==> src/rtl/demux8_pkg.sv <==
// demux8_pkg: shared constants, word/state types for the 1-to-8 demultiplexer
package demux8_pkg;
    localparam int DW  = 32;
    localparam int NCH = 8;
    localparam int CW  = 16;
    typedef struct packed {
        logic [2:0]    sel;
        logic [DW-1:0] data;
    } dmx_word_t;
    typedef enum logic [1:0] {EMPTY, BUSY, FULL} dmx_state_t;
endpackage

==> src/rtl/demux8_onehot.sv <==
// demux8_onehot: 3-bit channel select to 8-bit one-hot decode (combinational)
//  sel    in  3    channel index 0..7
//  onehot out NCH  single bit set at position sel
module demux8_onehot
    import demux8_pkg::*;
(
    input  logic [2:0]     sel,
    output logic [NCH-1:0] onehot
);
    assign onehot = NCH'(1) << sel;
endmodule

==> src/rtl/demux8_pipe.sv <==
// demux8_pipe: registered 1-to-8 demux with 2-entry skid buffer over valid/ready
//  clk       in   1       clock, rising edge
//  rst_n     in   1       asynchronous reset, active low
//  in_valid  in   1       upstream word valid
//  in_ready  out  1       upstream may transfer (registered)
//  in_data   in   DW      word
//  in_sel    in   3       destination channel
//  out_valid out  NCH     one-hot channel valid
//  out_ready in   NCH     per-channel accept (only the selected bit is used)
//  out_data  out  DW      shared data bus
//  out_cnt   out  NCH*CW  per-channel accepted-word counters when DEMUX8_STATS_EN
//                         is defined, otherwise tied to 0
module demux8_pipe #(
    parameter int CW = demux8_pkg::CW
) (
    input  logic                          clk,
    input  logic                          rst_n,
    input  logic                          in_valid,
    output logic                          in_ready,
    input  logic [demux8_pkg::DW-1:0]     in_data,
    input  logic [2:0]                    in_sel,
    output logic [demux8_pkg::NCH-1:0]    out_valid,
    input  logic [demux8_pkg::NCH-1:0]    out_ready,
    output logic [demux8_pkg::DW-1:0]     out_data,
    output logic [demux8_pkg::NCH*CW-1:0] out_cnt
);
    import demux8_pkg::*;
    dmx_state_t     state, state_nx;
    dmx_word_t      main_q, skid_q;
    logic [NCH-1:0] sel_oh;
    logic           in_x, out_x;
    demux8_onehot u_onehot (.sel(main_q.sel), .onehot(sel_oh));
    assign in_x      = in_valid & in_ready;
    assign out_x     = (state != EMPTY) & out_ready[main_q.sel];
    assign out_valid = (state != EMPTY) ? sel_oh : '0;
    assign out_data  = main_q.data;
    always_comb begin
        state_nx = state;
        if (state == EMPTY)
            state_nx = in_x ? BUSY : EMPTY;
        else if (state == BUSY)
            state_nx = (in_x & ~out_x) ? FULL : (~in_x & out_x) ? EMPTY : BUSY;
        else
            state_nx = out_x ? BUSY : FULL;
    end
    always_ff @(posedge clk or negedge rst_n) begin
        if (!rst_n) begin
            state    <= EMPTY;
            in_ready <= 1'b1;
            main_q   <= '0;
            skid_q   <= '0;
        end else begin
            state    <= state_nx;
            in_ready <= (state_nx != FULL);
            // in_x never occurs in FULL, so input loads main when it is empty or draining
            if (in_x & ((state == EMPTY) | out_x))
                main_q <= '{sel: in_sel, data: in_data};
            else if ((state == FULL) & out_x)
                main_q <= skid_q;
            if (in_x & (state == BUSY) & ~out_x)
                skid_q <= '{sel: in_sel, data: in_data};
        end
    end
`ifdef DEMUX8_STATS_EN
    logic [CW-1:0] cnt_q [NCH];
    always_ff @(posedge clk or negedge rst_n) begin
        if (!rst_n) begin
            for (int i = 0; i < NCH; i++) cnt_q[i] <= '0;
        end else begin
            for (int i = 0; i < NCH; i++)
                if (out_x && (main_q.sel == 3'(i))) cnt_q[i] <= cnt_q[i] + CW'(1);
        end
    end
    always_comb begin
        out_cnt = '0;
        for (int i = 0; i < NCH; i++) out_cnt[i*CW +: CW] = cnt_q[i];
    end
`else
    assign out_cnt = '0;
`endif
endmodule

==> config.mk <==
export PLATFORM = asap7
export DESIGN_NAME = demux8_pipe
export DESIGN_NICKNAME = d
export VERILOG_FILES = /design/src/rtl/demux8_pkg.sv /design/src/rtl/demux8_onehot.sv /design/src/rtl/demux8_pipe.sv
export SDC_FILE = /design/constraint.sdc
export NUM_CORES = 1
export LEC_CHECK = 0
export BUFFER_PORTS_ARGS = -buffer_cell BUFx3_ASAP7_75t_R
export CAP_MARGIN = 15
export CORE_MARGIN = 2.5
export CORE_UTILIZATION = 45
export CORNER = WC
export DETAILED_ROUTE_END_ITERATION = 10
export HOLD_SLACK_MARGIN = 8.0
export PLACE_DENSITY_LB_ADDON = 0.25
export SYNTH_ARGS = -nofsm -noshare
export SYNTH_HDL_FRONTEND = slang
export SYNTH_SLANG_ARGS = --single-unit
==> constraint.sdc <==
# times in ps, capacitances in fF
create_clock -name clk -period 570 [get_ports clk]
set_input_delay 114 -clock clk [delete_from_list [all_inputs] [get_ports clk]]
set_output_delay 114 -clock clk [all_outputs]
set_load 0.5 [all_outputs]
==> metrics, run 1 <==
status finished, final reports clean; GP Congestion approximately 0.53; Startpoint Class flop; cells along the critical path INVx1 -> OR4x1 -> OA211x2 -> AO21x2 -> BUFx6f -> NAND2x1 -> OA21x2; reg2reg end skid_q[26]$_DFFE_PN0P_; final WL roughly 1.5 mm; postcts setup bufs 0; Crit path largest cell delay between 100 and 150 ps; DR vias/cell roughly 5.6; leading post-synthesis cells by cell area DFFASRHQNx1, BUFx2, AOI21x1; via count of the first global-routing pass a little over 4000; Clock Skew around 5.4 ps; top cell type's share of synthesized area 41.63%; Critical path origin main_q[32]$_DFFE_PN0P_; synth unique cells 24; most frequent cell after synthesis BUFx2; I/O pin total 215; WL M4 about 220 µm; min cycle time layout 508.1 ps; Peak Freq between 1500 and 2000 MHz; top cells by count, synth BUFx2, DFFASRHQNx1, AND3x1; die height ~17 µm; cell area after layout 74.29 µm²; Main synth FF type DFFASRHQNx1; post-route setup slack about 62 ps; fraction of layout cells with a size suffix above 1 24.85%; gr ovfl total 0; CTS buffer count 9; Worst Path Max Fanout 52; H-tree depth 3; Yosys reg bits 73; number of DRC markers in iteration 0 between 100 and 150; post-synth top area cell DFFASRHQNx1; pwr dens 8228 mW/mm²; largest net degree at the start of global routing 53; endpoints failing hold 0; M3 WL around 680 µm; Slew Viols, Final 0; first-pass GRT wire length around 2.3 mm; Area growth syn-to-layout 11.76%; Seq/Total Area, Yosys between 40% and 50%; CP Capture Type flop; fin util between 50 and 60%; CORE AREA around 140 µm²; routed length on M2 480 µm; Slew @ Worst Pin 219.2 ps; FFs w/ async S/R, synth 100.0%; Sum Neg Setup Slack 0 ps; Residual DRC 0; worst path arrival time 571 ps; worst skew pair latency between 80 and 90 ps; num rows 44; r2r setup slk just over 60 ps; CTS Buffer Depth 2; post-place setup slack 65.62 ps; CTS Hold Bufs 0; drt first pass iters 3; cell area after placement between 70 and 80 µm²; initial cell density of the core approximately 46%; Avg Synthesized Cell Area 0.1224 µm²; Mapped Area 66.47 µm²; Resized Gates After CTS 0; IO buf count 86; Final Net Count 709; FF-to-FF Start main_q[32]$_DFFE_PN0P_; Die X 17.15 µm; clock sinks 73; CTS tree done; WP data required about 630 ps; RSZ-0062 raised after global routing false; Setup-failing EPs final 0; Max Cap Viol 0; routed len/inst 2.046 µm; Worst Hold Class in2async; part of the cycle the worst path needs around nine tenths; antenna-violating nets left 0; Crit-path slowest cell DFFASRHQNx1; Post-Syn Instances 543; Max VDD drop approximately 0.0024 V; via count 4247; cell leakage power 637.9 nW; DIE AREA around 290 µm²; yosys synthesis warning count 1; Overall Global Routing Usage 6.219%; CTS clk-pin slew, worst paths 33 ps; Worst Path Class, Setup reg2reg; Relative slew margins between 30% and 40%; HPWL reported at the end of detailed placement about 1.3 mm; root buf cell BUFx4; antenna diode instance count 0; Reg2Reg Depth 7
[worst max-delay path by stage]
stage	to	slack, ps	depth (start not counted)
floorplan	skid_q[0]$_DFFE_PN0P_	105	8
CTS	out_data[24]$_DFFE_PN0P_	62	7
finish	skid_q[26]$_DFFE_PN0P_	62	7
detailed placement	out_data[24]$_DFFE_PN0P_	66	7
global route	skid_q[20]$_DFFE_PN0P_	42	7
global placement	out_data[24]$_DFFE_PN0P_	74	7
[logic make-up (layout without fill, tap and decap cells)]
logic type             count (synthesis)  count (layout)  synth area share (%)
flip-flops                            73              73                 41.63
AO/OA/AOI/OAI                        114             114                 17.75
buffers and inverters                227             153                 23.54
AND/OR/NAND/NOR                      127             127                 16.96
other                                  2             201                0.1316
[metal layers]
| metal | up-vias | GRT usage, % | share of wire [%] |
|---|---|---|---|
| M1 | 1611 | - | - |
| M2 | 2179 | 10.55 | 31 |
| M3 | 316 | 11.49 | 44 |
| M4 | 139 | 4.822 | 14 |
| M5 | 2 | 4.017 | 11 |
| M6 | 0 | 0 | 0 |
| M7 | - | 0 | 0 |
[final cells by class]
| cell class | instances | area (µm²) |
|---|---|---|
| tie | 201 | 8.792 |
| fill | 815 | 69.42 |
| sequential | 73 | 27.67 |
| multi-input combinational | 241 | 23.09 |
| timing repair buffer | 97 | 8.515 |
| inverter | 40 | 1.779 |
| clock inverter | 1 | 0.07290 |
| tap | 88 | 2.566 |
| clock buffer | 15 | 1.793 |
[registers in the layout, indices dropped and copies added (netlist names)]
register  flops
state         2
in_ready      1
out_data     32
skid_q       35
main_q        3
[critical path: cells and delay by family, from the launching register on]
| kind | cells | cell delay, ps |
|---|---|---|
| simple gates | 2 | 97 |
| flops | 1 | 126 |
| compound gates | 3 | 141 |
| buf+inv | 2 | 95 |
[cell usage in the layout (no fill, tap or decap), drive strengths merged]
| master | count |
|---|---|
| AND2 | 5 |
| AND3 | 41 |
| AO21 | 36 |
| AO22 | 3 |
| AOI21 | 35 |
| BUF | 112 |
| DFFASRHQN | 73 |
| INV | 41 |
| NAND2 | 41 |
| NOR2 | 34 |
| OA21 | 35 |
| OA211 | 4 |
| OAI21 | 1 |
| OR2 | 2 |
| OR3 | 1 |
| OR4 | 3 |
| TIEHI | 73 |
| TIELO | 128 |
[per-stage QoR]
stage	std cells	power (mW)	hold WS [ps]
after floorplan	742	0.4999	71.16
after CTS	756	0.6162	49.75
after global placement	740	0.5288	83.97
after global routing	756	0.6410	44.83
final	756	0.6112	53.18
after detailed placement	740	0.5331	83.78
[report_power, final]
| group | total [mW] | switching (mW) | internal, mW |
|---|---|---|---|
| Combinational | 0.282 | 0.136 | 0.145 |
| Sequential | 0.245 | 0.0402 | 0.205 |
| Clock | 0.0839 | 0.0390 | 0.0449 |
No activity file was read; power rests on OpenSTA's default activity.
==> inputs of run 2 (changes only) <==
--- a/config.mk
+++ b/config.mk
@@ -7,6 +7,7 @@
 export LEC_CHECK = 0
 export BUFFER_PORTS_ARGS = -buffer_cell BUFx3_ASAP7_75t_R
 export CAP_MARGIN = 15
+export CORE_ASPECT_RATIO = 0.5
 export CORE_MARGIN = 2.5
 export CORE_UTILIZATION = 45
 export CORNER = WC
==> constraint.sdc (replaced) <==
# times in ps, capacitances in fF
create_clock -name clk -period 430 [get_ports clk]
set_input_delay 86 -clock clk [delete_from_list [all_inputs] [get_ports clk]]
set_output_delay 86 -clock clk [all_outputs]
set_load 2 [all_outputs]
==> run 2 against run 1 <==
Final cell count is 0.66% higher. Final area rose by 3.7%. Die area increased by 2.5%. Register-to-register slack lost 86 ps. Worst setup slack lost 86 ps. First-iteration DRC count is 23% lower. Critical path type unchanged. The run now ends with negative setup slack unresolved.
==> metrics, run 2 (synthesized netlist as in run 1, its figures left out) <==
status complete, but fails checks (was finished, final reports clean); failing checks negative setup slack; Overall Global Routing Usage 6.336% (was 6.219%); Die X 22.19 µm (was 17.15 µm); min cycle time layout 454.1 ps (was 508.1 ps); CTS clk-pin slew, worst paths 35 ps (was 33 ps); Clk pwr share 12.1% (was 13.7%); clock sinks 73 (unchanged); cell area after placement 73.67 µm² (was 72.42 µm²); Relative slew margins 53.73% (was 31.49%); via count 4439 (was 4247); die height 13.59 µm (was 17.15 µm); M3 WL 625 µm (was 681 µm); IO buf count 86 (unchanged); antenna diode instance count 0 (unchanged); Max Cap Viol 0 (unchanged); Worst Hold Path Cells 2; sequential share of power 35.8% (was 40.2%); Max VDD drop 0.003148 V (was 0.002417 V); DIE AREA 301.6 µm² (was 294.2 µm²); final WL 1.638 mm (was 1.547 mm); worst path arrival time 514 ps (was 571 ps); Setup-failing EPs final 80 (was 0); worst skew pair latency 91 ps (was 90 ps); cells along the critical path BUFx3 -> OR4x1 -> OA211x2 -> AO21x2 -> BUFx6f -> NAND2x1 -> OA21x2 (was INVx1 -> OR4x1 -> OA211x2 -> AO21x2 -> BUFx6f -> NAND2x1 -> OA21x2); Worst Path Max Fanout 20 (was 52); Reg2Reg Depth 7 (unchanged); Residual DRC 0 (unchanged); commonest non-fill, non-tap cell in the layout TIELOx1 (unchanged); drt first pass iters 2 (was 3); number of DRC markers in iteration 0 85 (was 110); Crit-path slowest cell DFFASRHQNx1 (unchanged); pwr dens 11710 mW/mm² (was 8228 mW/mm²); Tot Pwr 902.2 µW (was 611.2 µW); reg2reg end skid_q[12]$_DFFE_PN0P_ (was skid_q[26]$_DFFE_PN0P_); HPWL reported at the end of detailed placement 1.360 mm (was 1.257 mm); cell leakage power 706.4 nW (was 637.9 nW); Slew @ Worst Pin 148.1 ps (was 219.2 ps); CTS buffer count 9 (unchanged); Worst Path Class, Setup reg2reg (unchanged); max reg flops 35 (unchanged); Peak Freq 2202 MHz (was 1968 MHz); RSZ-0062 raised after global routing true (was false); root buf cell BUFx4 (unchanged); first-pass GRT wire length 2.394 mm (was 2.342 mm); cell area after layout 77.01 µm² (was 74.29 µm²); FF-to-FF Start main_q[33]$_DFFE_PN0P_ (was main_q[32]$_DFFE_PN0P_); Worst path depth 7 (unchanged); post-place setup slack -18.15 ps (was 65.62 ps); Worst Hold Class in2reg (was in2async); CP Capture Type flop (unchanged); post-route setup slack -24.08 ps (was 61.87 ps); CTS Buffer Depth 2 (unchanged); antenna-violating nets left 0 (unchanged); Clock Skew 6.470 ps (was 5.390 ps); Crit path largest cell delay 104 ps (was 126 ps); WP data required 490 ps (was 633 ps); GP Congestion 0.5216 (was 0.5328); Min-Delay Startpoint in_data[24]; Largest delay share family, worst path compound AO/OA/AOI/OAI gates (unchanged); Final Net Count 741 (was 709); num rows 31 (was 44); r2r setup slk -24 ps (was 62 ps); WL M4 296 µm (was 216 µm); I/O pin total 215 (unchanged); gr ovfl total 0 (unchanged); routed len/inst 2.152 µm (was 2.046 µm); Area growth syn-to-layout 15.86% (was 11.76%); Sw Share 36.58% (was 35.20%); Startpoint Class flop (unchanged); Comb power frac 52.1% (was 46.1%); initial cell density of the core 46.39% (was 46.26%); Min Hold Slack 24.87 ps (was 53.18 ps); P_sw 330.0 µW (was 215.2 µW); H-tree depth 3 (unchanged); largest net degree at the start of global routing 45 (was 53); critical path buffer and inverter count 2 (unchanged); fraction of layout cells with a size suffix above 1 28.47% (was 24.85%); endpoints failing hold 0 (unchanged); Top reg by flops skid_q (unchanged); routed length on M2 583 µm (was 480 µm); commonest cells after routing, fill and taps aside TIELOx1, BUFx3, DFFASRHQNx1, TIEHIx1, NAND2x1 (was TIELOx1, BUFx3, DFFASRHQNx1, TIEHIx1, AND3x1); via count of the first global-routing pass 4152 (was 4114); part of the cycle the worst path needs 105.6% (was 89.15%); CORE AREA 143.3 µm² (was 143.7 µm²); CTS tree done (unchanged); Critical path origin main_q[33]$_DFFE_PN0P_ (was main_q[32]$_DFFE_PN0P_); DR vias/cell 5.833 (was 5.618); internal power 571.4 µW (was 395.4 µW); WHS Endpoint skid_q[24]$_DFFE_PN0P_; Slew Viols, Final 0 (unchanged)
run 2: how the worst max path moves through the flow:
stage	endpoint	slack, ps
finish	skid_q[12]$_DFFE_PN0P_	-24
global route	skid_q[25]$_DFFE_PN0P_	-36
CTS	skid_q[9]$_DFFE_PN0P_	-20
detailed placement	out_data[5]$_DFFE_PN0P_	-18
global placement	skid_q[2]$_DFFE_PN0P_	-14
floorplan	main_q[32]$_DFFE_PN0P_	-16
run 2: cell type report:
class                      count  area (µm²)
clock buffer                  14       1.720
clock inverter                 1     0.08748
fill                         787       66.27
inverter                      40       1.808
multi-input combinational    242       23.31
sequential                    73       27.67
tap                           62       1.808
tie                          201       8.792
timing repair buffer         128       11.81
run 2: layer usage:
layer	global-route usage (%)	vias up	part of all wire, %
M7	0	-	0
M6	0	0	0
M5	2.973	0	8.1
M4	5.540	110	18
M3	10.38	322	38
M2	12.72	2332	36
M1	-	1675	-
run 2: repair_timing:
action                                  in CTS  in global routing
hold endpoints to repair                     0                  5
gates resized for setup                     11                  8
setup buffers                                7                  3
gates cloned                                 0                  3
pin swaps                                   11                  6
hold buffers                                 0                  1
endpoints found under the setup margin      80                 81
run 2: metrics by stage:
stage	setup TNS, ps	utilization [%]	cells
floorplan	-865.8	-	742
global placement	-651.2	51.42	732
detailed placement	-831.3	51.42	732
CTS	-1144	53.23	754
global route	-2328	53.75	761
finish	-1292	53.75	761
run 2: power groups by stage:
stage                     clock (mW)  sequential, mW  combinational (mW)
after global placement             0           0.328               0.441
after detailed placement           0           0.328               0.444
after floorplan                    0           0.323               0.381
after CTS                      0.111           0.324               0.460
final                          0.109           0.323               0.470
after global routing           0.117           0.328               0.499
